==> src/rtl/flow_led_ctrl_pkg.sv <==
// flow_led_pkg: shared encodings for the flow LED pattern engine.
//   - MODE_*      : 2-bit run-time mode encodings presented on the mode input
//   - led_state_e : pattern FSM states
//   - is_onehot   : helper used to detect a corrupted single-hot pattern
package flow_led_pkg;

  localparam logic [1:0] MODE_ROT_L  = 2'b00;
  localparam logic [1:0] MODE_ROT_R  = 2'b01;
  localparam logic [1:0] MODE_BOUNCE = 2'b10;
  localparam logic [1:0] MODE_BLINK  = 2'b11;

  typedef enum logic [2:0] {
    ST_ROT_L,
    ST_ROT_R,
    ST_BNC_UP,
    ST_BNC_DN,
    ST_BLK_ON,
    ST_BLK_OFF
  } led_state_e;

  // Callers zero-extend their LED vector to 32 bits.
  function automatic logic is_onehot(input logic [31:0] v);
    return (v != 32'd0) && ((v & (v - 32'd1)) == 32'd0);
  endfunction

endpackage

==> src/rtl/flow_led_ctrl_if.sv <==
// flow_led_ctrl_if: control/display bundle of one LED bank.
//   en         : 1 = run, 0 = freeze
//   mode       : pattern select (see flow_led_pkg MODE_*)
//   speed      : step period = STEP_CYCLES >> speed
//   led        : registered LED drive, 1 = on
//   step_pulse : one-cycle strobe, high when led takes a new value
// master = controller side, slave = the pattern engine.
interface flow_led_ctrl_if #(
  parameter int LED_NUM = 4
);
  logic               en;
  logic [1:0]         mode;
  logic [1:0]         speed;
  logic [LED_NUM-1:0] led;
  logic               step_pulse;

  modport master (output en, mode, speed, input led, step_pulse);
  modport slave  (input en, mode, speed, output led, step_pulse);
endinterface

==> src/rtl/flow_led_ctrl_timer.sv <==
// led_step_timer: free-running step timer with a run-time rate shift.
//   clk, rst_n : clock, async active-low reset
//   i_en       : count enable; 0 holds the count and suppresses ticks
//   i_speed    : period = STEP_CYCLES >> i_speed
//   o_tick     : combinational, high in the last cycle of a period
module led_step_timer #(
  parameter int STEP_CYCLES = 10_000_000,
  parameter int CNT_W       = 24
) (
  input  logic       clk,
  input  logic       rst_n,
  input  logic       i_en,
  input  logic [1:0] i_speed,
  output logic       o_tick
);

  localparam logic [CNT_W-1:0] BASE = CNT_W'(STEP_CYCLES);

  logic [CNT_W-1:0] r_cnt;
  logic [CNT_W-1:0] w_last;

  assign w_last = (BASE >> i_speed) - CNT_W'(1);
  // >= rather than == so that lowering the period below the current count
  // fires on the next enabled cycle instead of wrapping the counter.
  assign o_tick = i_en && (r_cnt >= w_last);

  always_ff @(posedge clk or negedge rst_n) begin
    if (!rst_n)      r_cnt <= '0;
    else if (o_tick) r_cnt <= '0;
    else if (i_en)   r_cnt <= r_cnt + CNT_W'(1);
  end

endmodule

==> src/rtl/flow_led_ctrl.sv <==
// flow_led_ctrl: LED pattern engine for one bank of LED_NUM outputs.
//   sys_clk, sys_rst_n : clock, async active-low reset
//   bus (slave)        : en/mode/speed in, led/step_pulse out
// Modes: rotate-left, rotate-right, bounce, blink-all. led and step_pulse
// are registered and change one cycle after the timer tick.
module flow_led_ctrl
  import flow_led_pkg::*;
#(
  parameter int LED_NUM     = 4,
  parameter int STEP_CYCLES = 10_000_000,
  parameter int CNT_W       = 24
) (
  input  logic            sys_clk,
  input  logic            sys_rst_n,
  flow_led_ctrl_if.slave  bus
);

  localparam logic [LED_NUM-1:0] LED_LSB = LED_NUM'(1);
  localparam logic [LED_NUM-1:0] LED_MSB = {1'b1, {(LED_NUM-1){1'b0}}};
  localparam logic [LED_NUM-1:0] LED_ALL = '1;

  logic               w_tick;
  logic [LED_NUM-1:0] r_led;
  led_state_e         r_state;
  logic [1:0]         r_mode_q;
  logic               r_pulse;
  logic [LED_NUM-1:0] w_shl, w_shr, w_start_led;
  led_state_e         w_start_st;
  logic               w_onehot;

  led_step_timer #(
    .STEP_CYCLES (STEP_CYCLES),
    .CNT_W       (CNT_W)
  ) u_timer (
    .clk     (sys_clk),
    .rst_n   (sys_rst_n),
    .i_en    (bus.en),
    .i_speed (bus.speed),
    .o_tick  (w_tick)
  );

  // Pattern is one-hot in rotate/bounce, so a rotate is a valid shift.
  assign w_shl    = {r_led[LED_NUM-2:0], r_led[LED_NUM-1]};
  assign w_shr    = {r_led[0], r_led[LED_NUM-1:1]};
  assign w_onehot = is_onehot(32'(r_led));

  // Start pattern of the requested mode. Used both on a mode change and when
  // a corrupted pattern is reloaded (mode == mode_q in that case).
  always_comb begin
    w_start_led = LED_LSB;
    w_start_st  = ST_ROT_L;
    case (bus.mode)
      MODE_ROT_L:  begin w_start_led = LED_LSB; w_start_st = ST_ROT_L;  end
      MODE_ROT_R:  begin w_start_led = LED_MSB; w_start_st = ST_ROT_R;  end
      MODE_BOUNCE: begin w_start_led = LED_LSB; w_start_st = ST_BNC_UP; end
      default:     begin w_start_led = LED_ALL; w_start_st = ST_BLK_ON; end
    endcase
  end

  always_ff @(posedge sys_clk or negedge sys_rst_n) begin
    if (!sys_rst_n) begin
      r_led    <= LED_LSB;
      r_state  <= ST_ROT_L;
      r_mode_q <= MODE_ROT_L;
      r_pulse  <= 1'b0;
    end else begin
      r_pulse <= w_tick;
      if (w_tick) begin
        if (bus.mode != r_mode_q) begin
          r_led    <= w_start_led;
          r_state  <= w_start_st;
          r_mode_q <= bus.mode;
        end else if (!w_onehot && r_state != ST_BLK_ON && r_state != ST_BLK_OFF) begin
          r_led   <= w_start_led;
          r_state <= w_start_st;
        end else begin
          case (r_state)
            ST_ROT_L: r_led <= w_shl;
            ST_ROT_R: r_led <= w_shr;
            ST_BNC_UP:
              if (r_led[LED_NUM-1]) begin r_led <= w_shr; r_state <= ST_BNC_DN; end
              else                         r_led <= w_shl;
            ST_BNC_DN:
              if (r_led[0]) begin r_led <= w_shl; r_state <= ST_BNC_UP; end
              else                 r_led <= w_shr;
            ST_BLK_ON:  begin r_led <= '0;      r_state <= ST_BLK_OFF; end
            ST_BLK_OFF: begin r_led <= LED_ALL; r_state <= ST_BLK_ON;  end
            default:    begin r_led <= w_start_led; r_state <= w_start_st; end
          endcase
        end
      end
    end
  end

  assign bus.led        = r_led;
  assign bus.step_pulse = r_pulse;

endmodule

==> src/flat_wrapper.sv <==
// flat-port wrapper written by rule: the top's interface ports become plain ports
module flow_led_ctrl_flat import flow_led_pkg::*;
#(
  parameter int LED_NUM     = 4,
  parameter int STEP_CYCLES = 10_000_000,
  parameter int CNT_W       = 24
)
  (sys_clk, sys_rst_n, bus_en, bus_mode, bus_speed, bus_led, bus_step_pulse);
  flow_led_ctrl_if #(.LED_NUM(LED_NUM)) bus_i ();
  input  logic sys_clk;
  input  logic sys_rst_n;
  input wire logic [$bits(bus_i.en)-1:0] bus_en;
  input wire logic [$bits(bus_i.mode)-1:0] bus_mode;
  input wire logic [$bits(bus_i.speed)-1:0] bus_speed;
  output wire logic [$bits(bus_i.led)-1:0] bus_led;
  output wire logic [$bits(bus_i.step_pulse)-1:0] bus_step_pulse;
  assign bus_i.en = bus_en;
  assign bus_i.mode = bus_mode;
  assign bus_i.speed = bus_speed;
  assign bus_led = bus_i.led;
  assign bus_step_pulse = bus_i.step_pulse;
  flow_led_ctrl #(.LED_NUM(LED_NUM), .STEP_CYCLES(STEP_CYCLES), .CNT_W(CNT_W)) u_core (.sys_clk(sys_clk), .sys_rst_n(sys_rst_n), .bus(bus_i));
endmodule
==> config.mk <==
export PLATFORM = ihp-sg13g2
export DESIGN_NAME = flow_led_ctrl_flat
export DESIGN_NICKNAME = d
export VERILOG_FILES = /design/src/rtl/flow_led_ctrl_pkg.sv /design/src/rtl/flow_led_ctrl_if.sv /design/src/rtl/flow_led_ctrl_timer.sv /design/src/rtl/flow_led_ctrl.sv /design/src/flat_wrapper.sv
export SDC_FILE = /design/constraint.sdc
export NUM_CORES = 1
export LEC_CHECK = 0
export CORE_ASPECT_RATIO = 0.6
export CORE_MARGIN = 20
export CORE_UTILIZATION = 42
export DETAILED_ROUTE_END_ITERATION = 10
export DONT_BUFFER_PORTS = 1
export GPL_TIMING_DRIVEN = 0
export SLEW_MARGIN = 30
export SYNTH_ARGS = -nofsm -noshare
export SYNTH_HDL_FRONTEND = slang
export SYNTH_SLANG_ARGS = --single-unit
==> constraint.sdc <==
create_clock -name sys_clk -period 1.7 [get_ports sys_clk]
set_input_delay 0.17 -clock sys_clk [delete_from_list [all_inputs] [get_ports sys_clk]]
set_output_delay 0.17 -clock sys_clk [all_outputs]
set_load 0.02 [all_outputs]
==> ihp-sg13g2_excerpts/config.mk <==
# From ihp-sg13g2/config.mk (excerpt)
# A value set with ?= is a default, which the design's own settings replace.
export DONT_USE_CELLS += \
sg13g2_lgcp_1 \
sg13g2_sighold \
sg13g2_slgcp_1 \
sg13g2_dfrbp_2
export MIN_ROUTING_LAYER    ?= Metal2
export MAX_ROUTING_LAYER    ?= Metal5
==> ihp-sg13g2_excerpts/tech.lef <==
# From ihp-sg13g2/lef/sg13g2_tech.lef (excerpt)
LAYER Metal2
  TYPE ROUTING ;
  DIRECTION VERTICAL ;
  PITCH 0.48 ;
  WIDTH 0.20 ;
END Metal2
LAYER Metal3
  TYPE ROUTING ;
  DIRECTION HORIZONTAL ;
  PITCH 0.42 ;
  WIDTH 0.20 ;
END Metal3
LAYER Metal4
  TYPE ROUTING ;
  DIRECTION VERTICAL ;
  PITCH 0.48 ;
  WIDTH 0.20 ;
END Metal4
LAYER Metal5
  TYPE ROUTING ;
  DIRECTION HORIZONTAL ;
  PITCH 0.42 ;
  WIDTH 0.20 ;
END Metal5
# From ihp-sg13g2/lef/sg13g2_stdcell.lef (excerpt)
SITE CoreSite
  CLASS CORE ;
  SIZE 0.48 BY 3.78 ;
END CoreSite
==> ihp-sg13g2_excerpts/setRC.tcl <==
# From ihp-sg13g2/setRC.tcl (excerpt)
# kohm/um and pF/um, for estimates until the routed wires are extracted.
set_layer_rc -layer Metal2 -resistance 2.53519E-03 -capacitance 1.69121E-04
set_layer_rc -layer Metal3 -resistance 1.54329E-03 -capacitance 1.82832E-04
set_layer_rc -layer Metal4 -resistance 6.31424E-04 -capacitance 1.66454E-04
set_layer_rc -layer Metal5 -resistance 6.84051E-04 -capacitance 8.57431E-05
set_wire_rc -signal -resistance 2.07259E-03 -capacitance 1.73072E-04
set_wire_rc -clock -resistance 2.48603E-03 -capacitance 1.44812E-04
==> ihp-sg13g2_excerpts/cells.lib <==
/* Parts of the Liberty data used for synthesis and timing (excerpt, values as in the source). It
   holds, for a selection of cell families, the type with the most total area after synthesis of run
   1. It also covers part of the worst setup path after layout of run 1. Delay tables are given for
   some arcs of that path, cut to the rows and columns near its slews and loads. Of an arc's
   conditions, only those that set its delay on the path are kept. The other tables are samples, cut
   to their first index points. Everything else is left out. */
/* ihp-sg13g2/lib/sg13g2_stdcell_typ_1p20V_25C.lib */
library (sg13g2_stdcell_typ_1p20V_25C) {
  delay_model : table_lookup;
  capacitive_load_unit (1,pf);
  leakage_power_unit : "1pW";
  time_unit : "1ns";
  voltage_unit : "1V";
  nom_temperature : 25;
  nom_voltage : 1.2;
  operating_conditions (sg13g2_stdcell_typ_1p20V_25C) {
    process : 1;
    temperature : 25;
    voltage : 1.2;
  }
  power_lut_template (POWER_7x7ds1) {
    variable_1 : input_transition_time;
    variable_2 : total_output_net_capacitance;
  }
  lu_table_template (TIMING_DELAY_7x7ds1) {
    variable_1 : input_net_transition;
    variable_2 : total_output_net_capacitance;
  }
  power_lut_template (passive_POWER_7x1ds1) {
    variable_1 : input_transition_time;
  }
  cell (sg13g2_a221oi_1) {
    area : 14.5152;
    pin (Y) {
      direction : "output";
      function : "!((A1*A2)+(B1*B2)+C1)";
      timing () {
        related_pin : "B2";
        timing_sense : negative_unate;
        timing_type : combinational;
        when : "(A1 * !A2 * B1 * !C1)";
        cell_fall (TIMING_DELAY_7x7ds1) {
          index_1 ("0.0186, 0.0966");
          index_2 ("0.001, 0.0234");
          values ( \
            "0.0498867, 0.144557", \
            "0.0800068, 0.18212" \
          );
        }
      }
    }
    pin (A1) {
      direction : "input";
      capacitance : 0.00296655;
    }
    pin (A2) {
      direction : "input";
      capacitance : 0.00300247;
    }
    pin (B1) {
      direction : "input";
      capacitance : 0.00292453;
    }
    pin (B2) {
      direction : "input";
      capacitance : 0.00302059;
    }
    pin (C1) {
      direction : "input";
      capacitance : 0.0028559;
    }
  }
  cell (sg13g2_buf_16) {
    area : 45.36;
    pin (X) {
      direction : "output";
      function : "A";
      timing () {
        related_pin : "A";
        timing_sense : positive_unate;
        timing_type : combinational;
        cell_fall (TIMING_DELAY_7x7ds1) {
          index_1 ("0.0186, 0.0966");
          index_2 ("0.001, 0.3744");
          values ( \
            "0.0631229, 0.12956", \
            "0.100157, 0.167888" \
          );
        }
      }
    }
    pin (A) {
      direction : "input";
      capacitance : 0.0170499;
    }
  }
  cell (sg13g2_dfrbpq_1) {
    area : 48.9888;
    cell_leakage_power : 510.516;
    pin (Q) {
      direction : "output";
      function : "IQ";
    }
    pin (CLK) {
      direction : "input";
      capacitance : 0.00276968;
      internal_power () {
        rise_power (passive_POWER_7x1ds1) {
          index_1 ("0.0186, 0.0966, 0.174");
          values ( \
            "0.0110468, 0.0106605, 0.0106869" \
          );
        }
      }
    }
    pin (D) {
      direction : "input";
      capacitance : 0.00141962;
    }
    pin (RESET_B) {
      direction : "input";
      capacitance : 0.00508666;
    }
    ff (IQ,IQN) {
      clear : "RESET_B'";
      clocked_on : "CLK";
      next_state : "D";
    }
  }
  cell (sg13g2_dfrbpq_2) {
    area : 50.8032;
    pin (Q) {
      direction : "output";
      function : "IQ";
      timing () {
        related_pin : "CLK";
        timing_sense : non_unate;
        timing_type : rising_edge;
        cell_fall (TIMING_DELAY_7x7ds1) {
          index_1 ("0.0186, 0.0966");
          index_2 ("0.001, 0.0468");
          values ( \
            "0.166796, 0.229169", \
            "0.204373, 0.266674" \
          );
        }
      }
    }
    pin (CLK) {
      direction : "input";
      capacitance : 0.00277906;
    }
    pin (D) {
      direction : "input";
      capacitance : 0.00142328;
    }
    pin (RESET_B) {
      direction : "input";
      capacitance : 0.00513072;
    }
    ff (IQ,IQN) {
      clear : "RESET_B'";
      clocked_on : "CLK";
      next_state : "D";
    }
  }
  cell (sg13g2_inv_4) {
    area : 10.8864;
    pin (Y) {
      direction : "output";
      function : "!(A)";
      timing () {
        related_pin : "A";
        timing_sense : negative_unate;
        timing_type : combinational;
        cell_fall (TIMING_DELAY_7x7ds1) {
          index_1 ("0.0186, 0.0966, 0.174");
          index_2 ("0.001, 0.0936");
          values ( \
            "0.0162646, 0.0721143", \
            "0.0319803, 0.117677", \
            "0.0399339, 0.151627" \
          );
        }
      }
    }
    pin (A) {
      direction : "input";
      capacitance : 0.0112211;
    }
  }
  cell (sg13g2_nand3_1) {
    area : 9.072;
    pin (Y) {
      direction : "output";
      function : "!(A*B*C)";
      timing () {
        related_pin : "B";
        timing_sense : negative_unate;
        timing_type : combinational;
        cell_fall (TIMING_DELAY_7x7ds1) {
          index_1 ("0.0966, 0.174, 0.3294");
          index_2 ("0.001, 0.0234");
          values ( \
            "0.0793009, 0.223065", \
            "0.0964369, 0.254611", \
            "0.119542, 0.308527" \
          );
        }
      }
    }
    pin (A) {
      direction : "input";
      capacitance : 0.00287977;
    }
    pin (B) {
      direction : "input";
      capacitance : 0.00300949;
    }
    pin (C) {
      direction : "input";
      capacitance : 0.00297917;
    }
  }
  cell (sg13g2_nor2_1) {
    area : 7.2576;
    cell_leakage_power : 82.9235;
    pin (Y) {
      direction : "output";
      function : "!(A+B)";
    }
    pin (A) {
      direction : "input";
      capacitance : 0.00304068;
    }
    pin (B) {
      direction : "input";
      capacitance : 0.00291906;
    }
  }
  cell (sg13g2_nor2_2) {
    area : 10.8864;
    pin (Y) {
      direction : "output";
      function : "!(A+B)";
      timing () {
        related_pin : "A";
        timing_sense : negative_unate;
        timing_type : combinational;
        cell_fall (TIMING_DELAY_7x7ds1) {
          index_1 ("0.0186, 0.0966");
          index_2 ("0.001, 0.0234");
          values ( \
            "0.0236448, 0.0508169", \
            "0.0488899, 0.091966" \
          );
        }
      }
    }
    pin (A) {
      direction : "input";
      capacitance : 0.00580332;
    }
    pin (B) {
      direction : "input";
      capacitance : 0.00560432;
    }
  }
  cell (sg13g2_o21ai_1) {
    area : 9.072;
    cell_leakage_power : 126.64;
    pin (Y) {
      direction : "output";
      function : "!((A1+A2)*B1)";
      timing () {
        related_pin : "A2";
        timing_sense : negative_unate;
        timing_type : combinational;
        cell_rise (TIMING_DELAY_7x7ds1) {
          index_1 ("0.0186, 0.0966");
          index_2 ("0.001, 0.0234");
          values ( \
            "0.0584838, 0.216364", \
            "0.0878974, 0.251992" \
          );
        }
      }
      internal_power () {
        related_pin : "B1";
        rise_power (POWER_7x7ds1) {
          index_1 ("0.0186, 0.0966, 0.174");
          index_2 ("0.001, 0.0234, 0.039");
          values ( \
            "0.00172614, 0.00224959, 0.00224182", \
            "0.00156982, 0.00200902, 0.00204874", \
            "0.00172095, 0.00186158, 0.00200056" \
          );
        }
      }
    }
    pin (A1) {
      direction : "input";
      capacitance : 0.00337155;
    }
    pin (A2) {
      direction : "input";
      capacitance : 0.0033406;
    }
    pin (B1) {
      direction : "input";
      capacitance : 0.00320963;
    }
  }
}
Yosys cells after proc, flatten, opt, wreduce, memory -nomap -nowiden. Cells that the tools add are included.

Logic and storage cells: 52. Flip-flop bits (word level): 34. Output and inout bits: 5. Bits of input ports: 7.

Magnitude comparators: 1. Reductions and logical operators: 14. Add/sub/neg operators: 3. Equal/unequal tests: 13. Shifts and indexed selects: 1. Bitwise operators: 1. Muxes and demuxes: 14.

Operator list (count): two-way mux 24 bit (2); bitwise AND 4 x 32 -> 32 bit (1); logical NOT 32 bit (1); adder 24 x 1 -> 24 bit (second input constant) (1); >= comparator 24 bit (1); case mux 4 bit (6 select lines) (1); >> shifter 24 x 2 -> 24 bit (first input constant) (1); subtractor 24 x 1 -> 24 bit (second input constant) (1); two-way mux 4 bit (4); case mux 3 bit (5 select lines) (1); two-way mux 3 bit (4); case mux 3 bit (3 select lines) (1); inequality test 4 x 1 -> 1 bit (second input constant) (2); case mux 4 bit (2 select lines) (1); equality test 3 x 2 -> 1 bit (second input constant) (2); equality test 3 bit (second input constant) (2); inequality test 3 bit (second input constant) (2); subtractor 4 x 1 -> 5 bit (second input constant) (1); logical AND 1 bit (4); AND reduction 4 bit (1); nonzero test 4 bit (1); OR reduction 2 bit (2); equality test 3 x 1 -> 1 bit (second input constant) (1); logical NOT 3 bit (1); 8 further kinds (8).

Longest topological paths before layout. Gate-level depths: netlist of run 1.

Word-level depth: 9. Gate-level depth with buffers: 13. Gate-level depth less buffers: 10.

Cells and area by module. From an unflattened synthesis of run 1, not the netlist that was laid out.

Cell total of the unflattened synthesis: 344. Area, all modules: 4960.2 um^2.

Modules (own cells, without submodules): led_step_timer (cells an instance 232, area each 3349.1 um^2, instances 1); flow_led_ctrl (cells an instance 112, area each 1611.0 um^2, instances 1).

Worst setup path after synthesis of run 1. OpenSTA, ideal clock, no wires.

Path type: register to register. Start point: reg u_core.u_timer.r_cnt[0]. End point: reg u_core.u_timer.r_cnt[22]. Arrival: 1.350 ns. Path slack: 0.232 ns. Setup time: 0.118 ns. Stages on the path, launching flop included: 9. Buffers on the path: 0. Cell sequence: dfrbpq_1 nand4_1 nor3_2 and4_1 and3_2 and3_2 and3_1 xnor2_1 nor2_1.

Word-level cells in the longest chain between the ends: 3. Elaborated cells on any way between the ends: 6. Those cells by class: add/sub (1); order compare (1); mux (2); reduce/logical (2).

RTL lines: from (decl) (RTL line flow_led_ctrl_timer.sv:19) `logic [CNT_W-1:0] r_cnt;`; from (signal assigned) (RTL line flow_led_ctrl_timer.sv:30) `else if (i_en) r_cnt <= r_cnt + CNT_W'(1);`; adder 24 x 1 -> 24 bit or >= comparator 24 bit (tied branches) (RTL line flow_led_ctrl_timer.sv:30, flow_led_ctrl_timer.sv:25); two-way mux 24 bit or logical AND 1 bit (tied branches) (RTL line flow_led_ctrl_timer.sv:30, flow_led_ctrl_timer.sv:25); two-way mux 24 bit or nonzero test 2 bit (tied branches).

Parallel ways exist; a longest one is shown, timed or not. The select of a mux whose other input is x is not followed. A chain may end at the register's enable or synchronous reset.

Final worst setup path of run 1.
Start point: reg u_core.u_timer.r_cnt[22]. End point: reg u_core.r_led[3], in the netlist u_core.bus.led[3].

Word-level cells in the longest chain between the ends: 2.

RTL lines: >= comparator 24 bit (RTL line flow_led_ctrl_timer.sv:25) `assign o_tick = i_en && (r_cnt >= w_last);`; logical AND 1 bit (RTL line flow_led_ctrl_timer.sv:25); to (signal assigned) (RTL line flow_led_ctrl.sv:70) `r_led <= w_start_led;`; to (signal assigned) (RTL line flow_led_ctrl.sv:74) `r_led <= w_start_led;`; to (signal assigned) (RTL line flow_led_ctrl.sv:78) `ST_ROT_L: r_led <= w_shl;`; to (decl) (RTL line flow_led_ctrl.sv:23) `logic [LED_NUM-1:0] r_led;`.

Every way passes these cells.

The excerpt's cells in the synthesized netlist of run 1.
Cells by type: dfrbpq_1 (count 34, area of all instances 1665.6 um^2); o21ai_1 (count 36, area of all instances 326.6 um^2); nor2_1 (count 40, area of all instances 290.3 um^2); a221oi_1 (count 5, area of all instances 72.6 um^2); nand3_1 (count 7, area of all instances 63.5 um^2); nor2_2 (count 2, area of all instances 21.8 um^2); types not in the excerpt (28) (count 180, area of all instances 1899.4 um^2); all cells (count 304, area of all instances 4339.7 um^2).

Worst setup path after layout of run 1, arc by arc. Loads are pin plus wire capacitance. Wire resistance can move a delay away from a plain table lookup.

Path type: register to register. Clock arrival at the launching flip-flop: 0.2389 ns.

Arc by arc: dfrbpq_2 (arc CLK to Q, edges rise to fall, input wire delay 0.0000 ns, input transition 0.0480 ns, load 0.0316 pF, arc delay 0.2222 ns); o21ai_1 (arc A2 to Y, edges fall to rise, input wire delay 0.0004 ns, input transition 0.0609 ns, load 0.0040 pF, arc delay 0.0960 ns); a221oi_1 (arc B2 to Y, edges rise to fall, input wire delay 0.0000 ns, input transition 0.0800 ns, load 0.0056 pF, arc delay 0.0940 ns); a221oi_1 (arc B2 to Y, edges fall to rise, input wire delay 0.0000 ns, input transition 0.1022 ns, load 0.0127 pF, arc delay 0.2434 ns); nand3_1 (arc B to Y, edges rise to fall, input wire delay 0.0002 ns, input transition 0.2201 ns, load 0.0073 pF, arc delay 0.1506 ns); a21oi_2 (arc B1 to Y, edges fall to rise, input wire delay 0.0001 ns, input transition 0.1039 ns, load 0.0136 pF, arc delay 0.1081 ns); nor2_2 (arc A to Y, edges rise to fall, input wire delay 0.0002 ns, input transition 0.0900 ns, load 0.0134 pF, arc delay 0.0699 ns); buf_8 (arc A to X, edges fall to fall, input wire delay 0.0001 ns, input transition 0.0441 ns, load 0.0093 pF, arc delay 0.0782 ns); nand2_2 (arc B to Y, edges fall to rise, input wire delay 0.0001 ns, input transition 0.0200 ns, load 0.0148 pF, arc delay 0.0449 ns); inv_4 (arc A to Y, edges rise to fall, input wire delay 0.0001 ns, input transition 0.0481 ns, load 0.0223 pF, arc delay 0.0375 ns); buf_8 (arc A to X, edges fall to fall, input wire delay 0.0002 ns, input transition 0.0272 ns, load 0.0297 pF, arc delay 0.0772 ns); buf_16 (arc A to X, edges fall to fall, input wire delay 0.0004 ns, input transition 0.0262 ns, load 0.0603 pF, arc delay 0.0769 ns); buf_8 (arc A to X, edges fall to fall, input wire delay 0.0015 ns, input transition 0.0268 ns, load 0.0284 pF, arc delay 0.0765 ns); buf_16 (arc A to X, edges fall to fall, input wire delay 0.0003 ns, input transition 0.0258 ns, load 0.0615 pF, arc delay 0.0770 ns); a21oi_2 (arc A1 to Y, edges fall to rise, input wire delay 0.0002 ns, input transition 0.0269 ns, load 0.0033 pF, arc delay 0.0520 ns).

Arrival: 1.7473 ns. Required time: 1.8123 ns. Path slack: 0.0650 ns.

==> results of run 1 <==
## cell type report
class	count	area, um2	share of cell area
clock buffers	9	130.6	0.02598
inverters	19	108.9	0.02165
flip-flops and latches	34	1684	0.3349
multi-input cells	240	2457	0.4886
repair buffers	42	450.0	0.08950
plain buffers	11	165.1	0.03284
clock inverters	6	32.66	0.006496
## power by group through the flow
stage	clock, uW	sequential (uW)	combinational [uW]
after floorplan	0	1230	182
after global placement	0	1250	210
after detailed placement	0	1250	218
after CTS	433	1240	268
after global routing	467	1250	319
final	421	1240	288
## through the flow
| step | instances | worst slack [ns] | instance area, um2 |
|---|---|---|---|
| floorplan | 304 | 0.2320 | 4340 |
| global placement | 304 | -0.03923 | 4340 |
| detailed placement | 316 | -0.8128 | 4427 |
| CTS | 351 | 0.02489 | 4841 |
| global route | 361 | -0.03363 | 5028 |
| finish | 361 | 0.06502 | 5028 |
## cells in the final DEF, fill, tap and decap left out, types with 3 or more instances in the layout
master    instances
buf_1            37
a21o_1           10
a221oi_1          5
mux2_1            9
xor2_1            4
buf_16            3
and3_1            6
buf_4            10
nor2b_1           4
nor2_1           34
nand2b_1          6
nand2_1          29
and2_1            6
nand4_1           3
nand3_1           7
o21ai_1          36
dfrbpq_2         10
xnor2_1          16
a22oi_1           8
buf_2             6
buf_8             6
nor2_2            8
a21oi_1          21
nor3_1           10
inv_1            24
dfrbpq_1         24
## kinds of logic after synthesis
logic type,share of synthesized area
DFF,0.3838
buffers and inverters,0.06230
and+or+nand+nor,0.2588
muxes,0.03763
AOI/OAI and AO/OA,0.1906
xor gates and xnor gates,0.06689
## worst max-delay path, delay by kind of cell, from the launching register on
| family | cells | cell delay [ns] |
|---|---|---|
| flops | 1 | 0.22 |
| buf+inv | 6 | 0.44 |
| compound gates | 5 | 0.59 |
| simple gates | 3 | 0.26 |
## worst paths after layout
path | to | slack [ns]
worst max-delay path | u_core.bus.led[3] | 0.07
worst min-delay path | u_core.u_timer.r_cnt[22] | 0.03
worst max register to register | u_core.bus.led[3] | 0.07
worst min register to register | u_core.u_timer.r_cnt[2] | 0.30
max in group asynchronous | u_core.u_timer.r_cnt[6] | 1.63
min in group sys_clk | u_core.r_mode_q[0] | 0.07
## registers in the layout, summed over array words and instances, names as in the netlist
signal,flops
u_core.bus.led,4
u_core.u_timer.r_cnt,24
u_core.r_state,3
u_core.r_mode_q,2
u_core.bus.step_pulse,1
## per-layer routing
metal,up-vias,track usage,routed length [um]
Metal1,1190,-,-
Metal2,1044,0.1215,3856
Metal3,51,0.1081,4332
Metal4,0,0,207
Metal5,-,0,0
## timing repair
item / CTS / global route
setup buffers: 20 / 13
resized for setup: 27 / 14
pin swaps: 10 / 11
endpoints found under the setup margin: 28 / 18
endpoints found under the hold margin: 0 / 0
==> results.sh, run 1 <==
export IMPL_outcome="completed"
export IMPL_worstPathArrival_ns=1.75
export IMPL_worst_path_max_fanout=8
export IMPL_first_iter_violations=96
export IMPL_grtUsageTotal=0.05717
export IMPL_nWellTaps=0
export IMPL_critical_path_max_stage_delay_ns=0.24
export IMPL_die_h_um=118.7
export IMPL_p_seq_frac=0.636
export IMPL_die_w_um=171.2
export IMPL_maxSlewViolCount=0
export IMPL_syn_nets=311
export IMPL_gp_congestion=0.4584
export IMPL_clock_skew_ns=0.009208
export IMPL_detail_route_antenna_nets=0
export IMPL_clk_pin_slew_ns=0.05
export IMPL_synth_top_area_frac=0.3838
export IMPL_clkPwrFrac=0.216
export IMPL_placementRows=20
export IMPL_wl_um=8396
export IMPL_syn_cell_area_um2=4340
export IMPL_max_clock_freq_ghz=0.6116
export IMPL_grt_pass1_vias=2342
export IMPL_cp_common_cell="buf_8"
export IMPL_whs_ns=0.03379
export IMPL_power_internal_uw=1515
export IMPL_coreArea_um2=9907
export IMPL_crit_chain="o21ai_1, a221oi_1, a221oi_1, nand3_1, a21oi_2, nor2_2, buf_8, nand2_2, inv_4, buf_8, buf_16, buf_8, buf_16, a21oi_2"
export IMPL_netlist_instances=304
export IMPL_critPathKind="reg2reg"
export IMPL_ioPinCount=12
export IMPL_synth_seq_area_share=0.3838
export IMPL_maxSlewHeadroom=0.8764
export IMPL_die_area_um2=20330
export IMPL_dp_hpwl_um=5694
export IMPL_period_needed_ns=1.635
export IMPL_p_switching_uw=434.2
export IMPL_grt_antenna_before_repair=0
export IMPL_synth_top_area_cell="dfrbpq_1"
export IMPL_crit_slowest_cell="a221oi_1"
export IMPL_drcViolationCount=0
export IMPL_setup_violations=0
export IMPL_wl_per_cell_um=23.26
export IMPL_synthDistinctLibCells=34
export IMPL_drv_cap=0
export IMPL_synth_warnings=1
export IMPL_crit_start="u_core.u_timer.r_cnt[22]"
export IMPL_cts_inserted_buffers=9
export IMPL_p_sw_frac=0.2228
export IMPL_vias=2285
export IMPL_ctsHtreeMaxLevel=3
export IMPL_worstSetupEndpointType="flip-flop"
export IMPL_powerDensity_nw_per_um2=387.7
export IMPL_rr_startpoint="u_core.u_timer.r_cnt[22]"
export IMPL_clock_latency_ns=0.24
export IMPL_drv_fanout=0
export IMPL_worstSetupStartpointType="flip-flop"
export IMPL_drive_above_1_share=0.1496
export IMPL_fin_crit_sh=0.9618
export IMPL_ir_worst_vdd_mv=16.50
export IMPL_synth_seq_cells=34
export IMPL_vias_per_cell=6.330
export IMPL_power_uw=1949
export IMPL_fillers=597
export IMPL_timing_setup_tns_ns=0
export IMPL_cp_required_ns=1.81
export IMPL_grt_max_degree=35
export IMPL_yosysMostFrequentCell="nor2_1"
export IMPL_hp_class="in2async"
export IMPL_ctsRootBufferMaster="buf_4"
export IMPL_syn_area_per_cell_um2=14.28
export IMPL_worst_slew_pin_slew_ns=0.3099
export IMPL_drt_first_pass_iters=4
export IMPL_final_util=0.5075
export IMPL_layout_nets=364
export IMPL_numPortBuffers=0
export IMPL_ctsHoldBuffers=0
export IMPL_clock_sinks=34
export IMPL_reg2reg_depth=14
export IMPL_overflow=0
export IMPL_synth_common_cells="nor2_1 (40), o21ai_1 (36), dfrbpq_1 (34), nand2_1 (29), a21oi_1 (22)"
export IMPL_grt_pass1_wl_um=13410
export IMPL_area_delta_synth_final_pct=15.84
export IMPL_pwr_share_comb=0.148
export IMPL_cts_tree="done"
export IMPL_finalHoldViolations=0
export IMPL_ys_flop_type="dfrbpq_1"
export IMPL_synthTopCellsByArea="dfrbpq_1 (38%), o21ai_1 (7.5%), nor2_1 (6.7%)"
export IMPL_clock_path_buffers=2
export IMPL_diodes=0
export IMPL_p_leak_uw=0.3280
export IMPL_start_util=0.4381
Note: power is estimated with default switching activity, not from simulation.
==> run 2: changes to the inputs <==
--- a/config.mk
+++ b/config.mk
@@ -5,6 +5,7 @@
 export SDC_FILE = /design/constraint.sdc
 export NUM_CORES = 1
 export LEC_CHECK = 0
+export ABC_AREA = 1
 export CORE_ASPECT_RATIO = 0.6
 export CORE_MARGIN = 20
 export CORE_UTILIZATION = 42
==> results.sh, run 2 <==
export IMPL_final_cell_mix="inv_1 (56), nand2_1 (55), nor2_1 (53)"
export IMPL_drv_cap=0
export IMPL_fillers=601
export IMPL_wl_um=8157
export IMPL_final_common_cell="inv_1"
export IMPL_whs_ns=0.03955
export IMPL_maxSlewHeadroom=0.9019
export IMPL_final_util=0.4812
export IMPL_cp_required_ns=1.80
export IMPL_dp_hpwl_um=5976
export IMPL_period_needed_ns=1.701
export IMPL_nWellTaps=0
export IMPL_ir_worst_vdd_mv=5.226
export IMPL_cts_tree="done"
export IMPL_start_util=0.4367
export IMPL_p_sw_frac=0.3027
export IMPL_hp_class="in2async"
export IMPL_powerDensity_nw_per_um2=551.9
export IMPL_numPortBuffers=0
export IMPL_critPathKind="reg2reg"
export IMPL_worstSetupStartpointType="flip-flop"
export IMPL_outcome="complete, but fails checks"
export IMPL_maxSlewViolCount=0
export IMPL_yosysMostFrequentCell="nand2_1"
export IMPL_clkPwrFrac=0.157
export IMPL_drive_above_1_share=0.1755
export IMPL_netlist_instances=335
export IMPL_area_delta_synth_final_pct=10.18
export IMPL_placed_cells=341
export IMPL_instances_no_fill=376
export IMPL_largest_register_ffs=24
export IMPL_ctsHtreeMaxLevel=3
export IMPL_drcViolationCount=0
export IMPL_pwr_share_comb=0.269
export IMPL_setup_violations=1
export IMPL_largest_register="u_core.u_timer.r_cnt"
export IMPL_p_switching_uw=790.6
export IMPL_violations="negative setup slack"
export IMPL_worst_path_max_fanout=4
export IMPL_vias=2250
export IMPL_synthTopCellsByArea="dfrbpq_1 (39%), nand2_1 (9.8%), nor2_1 (9.5%)"
export IMPL_drt_first_pass_iters=4
export IMPL_detail_route_antenna_nets=0
export IMPL_synth_seq_cells=34
export IMPL_die_area_um2=20180
export IMPL_clock_path_buffers=2
export IMPL_worst_slew_pin_slew_ns=0.2459
export IMPL_syn_area_per_cell_um2=12.82
export IMPL_fin_crit_sh=1.001
export IMPL_die_h_um=118.3
export IMPL_p_seq_frac=0.574
export IMPL_route_metal3_wl_um=4219
export IMPL_final_setup_worst_slack_ns=-0.001385
export IMPL_ctsRootBufferMaster="buf_4"
export IMPL_grtUsageTotal=0.05536
export IMPL_vias_per_cell=5.984
export IMPL_syn_nets=342
export IMPL_drv_fanout=0
export IMPL_synth_seq_area_share=0.3879
export IMPL_ioPinCount=12
export IMPL_grt_pass1_wl_um=12900
export IMPL_grt_pass1_vias=2252
export IMPL_post_place_ws_ns=-0.4101
export IMPL_layout_nets=379
export IMPL_grt_max_degree=35
export IMPL_p_leak_uw=0.3378
export IMPL_clk_pin_slew_ns=0.04
export IMPL_coreArea_um2=9834
export IMPL_gp_congestion=0.4667
export IMPL_top_layer="Metal5"
export IMPL_synth_top_area_cell="dfrbpq_1"
export IMPL_wl_per_cell_um=21.69
export IMPL_max_clock_freq_ghz=0.5878
export IMPL_multi_input_area_um2=2235
export IMPL_finalHoldViolations=0
export IMPL_synth_top_area_frac=0.3879
export IMPL_clock_latency_ns=0.23
export IMPL_clock_sinks=34
export IMPL_synthDistinctLibCells=29
export IMPL_synth_warnings=1
export IMPL_grt_setup_unrepaired="yes"
export IMPL_placementRows=20
export IMPL_overflow=0
export IMPL_cts_inserted_buffers=9
export IMPL_wl_metal2_um=3790
export IMPL_diodes=0
export IMPL_timing_setup_tns_ns=-0.001385
export IMPL_worstSetupEndpointType="flip-flop"
export IMPL_layout_area_seq_um2=1678
export IMPL_power_internal_uw=1821
export IMPL_ctsHoldBuffers=0
export IMPL_ys_flop_type="dfrbpq_1"
export IMPL_grt_antenna_before_repair=0
export IMPL_worstPathArrival_ns=1.80
export IMPL_syn_cell_area_um2=4295
export IMPL_synth_common_cells="nand2_1 (58), nor2_1 (56), inv_1 (51), dfrbpq_1 (34), nor3_1 (17)"
export IMPL_clock_skew_ns=0.006854
export IMPL_first_iter_violations=109
export IMPL_wl_metal4_um=136
export IMPL_die_w_um=170.5
==> run 2: worst paths after layout <==
path	slack [ns]	from	cells past startpoint	endpoint
setup reg to reg	-0.001	u_core.u_timer.r_cnt[8]	12	u_core.u_timer.r_cnt[21]
hold / removal	0.04	sys_rst_n	0	u_core.u_timer.r_cnt[8]
hold reg to reg	0.31	u_core.r_mode_q[1]	2	u_core.r_mode_q[1]
min in group sys_clk	0.07	bus_mode[1]	2	u_core.r_mode_q[1]
setup / recovery	-0.001	u_core.u_timer.r_cnt[8]	12	u_core.u_timer.r_cnt[21]
max in group asynchronous	1.63	sys_rst_n	0	u_core.r_state[2]
==> run 2: layer usage <==
layer,up-vias,global-route usage
Metal5,-,0
Metal4,4,0
Metal3,31,0.1087
Metal2,1029,0.1125
Metal1,1186,-
==> run 2: logic make-up after synthesis <==
group | Yosys count | share of synthesized area
AO/OA/AOI/OAI | 39 | 0.08865
XOR/XNOR | 7 | 0.02366
buffers and inverters | 61 | 0.09675
flip-flops | 34 | 0.3879
AND/OR/NAND/NOR | 194 | 0.4031
==> run 2: final cells by class <==
| type | count | share of cell area |
|---|---|---|
| clock inverters | 6 | 0.006902 |
| inverters | 54 | 0.06518 |
| multi-input cells | 240 | 0.4724 |
| repair buffers | 26 | 0.04831 |
| clock buffers | 9 | 0.02761 |
| flip-flops and latches | 34 | 0.3547 |
| plain buffers | 7 | 0.02492 |
==> run 2: what timing repair did <==
item | CTS | global route
pin swaps | 1 | 13
hold endpoints to repair | 0 | 0
setup buffers | 2 | 18
resized for setup | 4 | 21
setup endpoints to repair | 21 | 26
==> run 2: power by group through the flow <==
stage | Sequential, uW | Clock, uW | Combinational [uW]
floorplan | 1450 | 0 | 527
global placement | 1500 | 0 | 641
detailed placement | 1500 | 0 | 655
CTS | 1490 | 420 | 664
global route | 1510 | 455 | 775
finish | 1500 | 410 | 704
==> run 2: worst max-delay path, cell delays in order (launching register included) <==
cell	delay [ns]
dfrbpq_2	0.20
nand4_1	0.15
nor3_2	0.15
nand4_1	0.18
buf_4	0.12
nor3_2	0.15
nand2_2	0.09
nor2b_2	0.09
nand2_2	0.09
nor3_2	0.13
buf_1	0.11
nor2_1	0.04
nor3_2	0.06
==> run 2: per-stage QoR <==
stage	instance area, um2	total power (uW)
after floorplan	4295	1980
after global placement	4295	2137
after detailed placement	4338	2153
after CTS	4525	2571
after global routing	4732	2742
final	4732	2612
==> run 3: changes to the inputs <==
--- a/config.mk
+++ b/config.mk
@@ -6,6 +6,7 @@
 export NUM_CORES = 1
 export LEC_CHECK = 0
 export ABC_AREA = 1
+export CAP_MARGIN = 25
 export CORE_ASPECT_RATIO = 0.6
 export CORE_MARGIN = 20
 export CORE_UTILIZATION = 42
@@ -15,4 +16,5 @@
 export SLEW_MARGIN = 30
 export SYNTH_ARGS = -nofsm -noshare
 export SYNTH_HDL_FRONTEND = slang
+export SYNTH_HIERARCHICAL = 1
 export SYNTH_SLANG_ARGS = --single-unit
==> results.sh, run 3 <==
export IMPL_maxSlewViolCount=0
export IMPL_ctsHoldBuffers=0
export IMPL_clkPwrFrac=0.147
export IMPL_clk_pin_slew_ns=0.04
export IMPL_cts_inserted_buffers=9
export IMPL_layout_nets=385
export IMPL_grt_antenna_before_repair=0
export IMPL_clock_latency_ns=0.23
export IMPL_worst_slew_pin_slew_ns=0.2795
export IMPL_gp_congestion=0.4635
export IMPL_p_switching_uw=844.0
export IMPL_wl_per_cell_um=21.14
export IMPL_yosysMostFrequentCell="nand2_1"
export IMPL_critical_path_max_stage_delay_ns=0.19
export IMPL_dp_hpwl_um=5618
export IMPL_outcome="completed"
export IMPL_area_delta_synth_final_pct=17.84
export IMPL_vias_per_cell=5.791
export IMPL_largest_register_ffs=24
export IMPL_setup_violations=0
export IMPL_ctsRootBufferMaster="buf_4"
export IMPL_worstSetupEndpointType="flip-flop"
export IMPL_final_common_cell="nand2_1"
export IMPL_start_util=0.4513
export IMPL_cts_tree="done"
export IMPL_vias=2212
export IMPL_drv_fanout=0
export IMPL_crit_family="simple AND/OR/NAND/NOR gates"
export IMPL_syn_nets=333
export IMPL_clock_sinks=34
export IMPL_grt_pass1_wl_um=13470
export IMPL_timing_setup_tns_ns=0
export IMPL_detail_route_antenna_nets=0
export IMPL_crit_slowest_cell="dfrbpq_1"
export IMPL_drv_cap=0
export IMPL_drt_first_pass_iters=4
export IMPL_diodes=0
export IMPL_grt_setup_unrepaired="yes"
export IMPL_p_leak_uw=0.2881
export IMPL_worst_path_max_fanout=4
export IMPL_layout_area_seq_um2=1673
export IMPL_hp_class="in2async"
export IMPL_synth_top_area_cell="dfrbpq_1"
export IMPL_clock_path_buffers=2
export IMPL_synth_seq_cells=34
export IMPL_rr_startpoint="u_core/u_timer/r_cnt[2]"
export IMPL_synth_common_cells="nand2_1 (74), nor2_1 (49), dfrbpq_1 (34), inv_1 (34), o21ai_1 (20)"
export IMPL_fillers=550
export IMPL_syn_cell_area_um2=4139
export IMPL_ir_worst_vdd_mv=6.910
export IMPL_placed_cell_area_um2=4211
export IMPL_syn_area_per_cell_um2=12.70
export IMPL_maxSlewHeadroom=0.8885
export IMPL_rrSetupSlack_ns=0.03
export IMPL_synth_top_area_frac=0.4025
export IMPL_p_sw_frac=0.3063
export IMPL_synth_warnings=5
export IMPL_multi_input_area_um2=2290
export IMPL_finalHoldViolations=0
export IMPL_coreArea_um2=9170
export IMPL_crit_buf_inv=4
export IMPL_largest_register="u_core/u_timer/r_cnt"
export IMPL_critPathKind="reg2reg"
export IMPL_p_seq_frac=0.563
export IMPL_die_h_um=116.9
export IMPL_cp_required_ns=1.81
export IMPL_grt_pass1_vias=2256
export IMPL_crit_chain="nand2_2, nor2_2, buf_2, nand2_2, nand3_1, nand3_1, nand2_1, nand2_1, nand2_1, nand2_1, nand2_1, nand2_1, nand2_1, nand2_2, nand2_2, nand2_2, a21oi_2, buf_8, inv_8, nor2_2, inv_2, nor2_2, a21oi_2"
export IMPL_powerDensity_nw_per_um2=565.0
export IMPL_synthDistinctLibCells=26
export IMPL_worstPathArrival_ns=1.78
export IMPL_numPortBuffers=0
export IMPL_reg2reg_depth=23
export IMPL_fin_crit_sh=0.9830
export IMPL_grt_max_degree=35
export IMPL_power_internal_uw=1911
export IMPL_worstSetupStartpointType="flip-flop"
export IMPL_pwr_share_comb=0.290
export IMPL_die_area_um2=19660
export IMPL_rr_endpoint="u_core/r_state[1]"
export IMPL_nWellTaps=0
export IMPL_die_w_um=168.2
export IMPL_first_iter_violations=84
export IMPL_period_needed_ns=1.671
export IMPL_ioPinCount=12
export IMPL_netlist_instances=326
export IMPL_wl_um=8077
export IMPL_drcViolationCount=0
export IMPL_grtUsageTotal=0.05962
export IMPL_ys_flop_type="dfrbpq_1"
export IMPL_max_clock_freq_ghz=0.5984
export IMPL_synthTopCellsByArea="dfrbpq_1 (40%), nand2_1 (13%), nor2_1 (8.6%)"
export IMPL_ctsHtreeMaxLevel=3
export IMPL_overflow=0
export IMPL_synth_seq_area_share=0.4025
export IMPL_placementRows=19
export IMPL_clock_skew_ns=0.003872
export IMPL_stdcell_area_um2=4877
export IMPL_cp_common_cell="nand2_1"
export IMPL_final_cell_mix="nand2_1 (63), nor2_1 (44), inv_1 (38)"
export IMPL_drive_above_1_share=0.2042
run 3: cell types whose count changed after synthesis, sizes merged, moves of 3 or more:
cell	previous run	this run
buf	7	4
a21oi	13	16
xnor2	6	11
nand4	10	6
xor2	1	5
a22oi	9	5
o21ai	14	20
a21o	3	0
inv	54	40
nor3	33	16
nand2	65	79
nand3	12	15
nand2b	4	9
run 3: power groups by stage:
stage / Clock (uW) / Combinational (uW) / Sequential [uW]
2_1_floorplan: 0 / 558 / 1510
3_3_place_gp: 0 / 663 / 1560
3_5_place_dp: 0 / 681 / 1560
4_1_cts: 419 / 752 / 1550
5_1_grt: 451 / 897 / 1570
6_report: 406 / 798 / 1550
run 3: what timing repair did:
action	CTS	global route
setup buffers	35	11
pin swaps	16	23
setup endpoints to repair	32	34
resized for setup	23	25
run 3: final cells by class:
cell class	count	area share
Sequential cell	34	0.3430
Clock inverter	6	0.006696
Clock buffer	9	0.02679
Multi-Input combinational cell	248	0.4695
Inverter	40	0.05060
Buffer	3	0.009301
Timing Repair Buffer	42	0.09412
run 3: worst max-delay path by stage:
stage | to | slack [ns] | startpoint | cells after the start
5_1_grt | u_core/u_timer/r_cnt[22] | -0.11 | u_core/u_timer/r_cnt[2] | 14
3_5_place_dp | u_core/r_mode_q[0] | -0.68 | bus_speed[0] | 22
6_report | u_core/r_state[1] | 0.03 | u_core/u_timer/r_cnt[2] | 23
2_1_floorplan | u_core/u_timer/r_cnt[21] | -0.11 | u_core/u_timer/r_cnt[2] | 12
4_1_cts | u_core/u_timer/r_cnt[22] | -0.08 | u_core/u_timer/r_cnt[1] | 13
3_3_place_gp | u_core/u_timer/r_cnt[21] | -0.56 | u_core/u_timer/r_cnt[0] | 12
run 3: cell families (layout without fill, tap and decap cells):
group	Yosys count	after routing	synth area share
DFF	34	34	0.4025
buffers and inverters	44	100	0.06313
and+or+nand+nor	190	190	0.3792
xor gates and xnor gates	16	16	0.05612
muxes	1	1	0.004384
AOI/OAI and AO/OA	41	41	0.09465
run 3: through the flow:
| step | cells | total power (uW) | setup WS (ns) | hold WS, ns | utilization |
|---|---|---|---|---|---|
| final | 382 | 2756 | 0.02886 | 0.03876 | 0.5319 |
| after global routing | 382 | 2922 | -0.1120 | 0.01079 | 0.5319 |
| after CTS | 379 | 2717 | -0.07895 | 0.03477 | 0.5200 |
| after detailed placement | 331 | 2237 | -0.6783 | 0.2854 | 0.4592 |
| after global placement | 326 | 2218 | -0.5621 | 0.2857 | 0.4553 |
| after floorplan | 326 | 2070 | -0.1138 | 0.2670 | - |
run 3: metal layers:
metal   vias to the layer above  track usage  wire length, um
Metal1                     1177            -                -
Metal3                       47       0.1081             4072
Metal2                      988       0.1329             3782
Metal4                        0            0              221
Metal5                        -            0                0
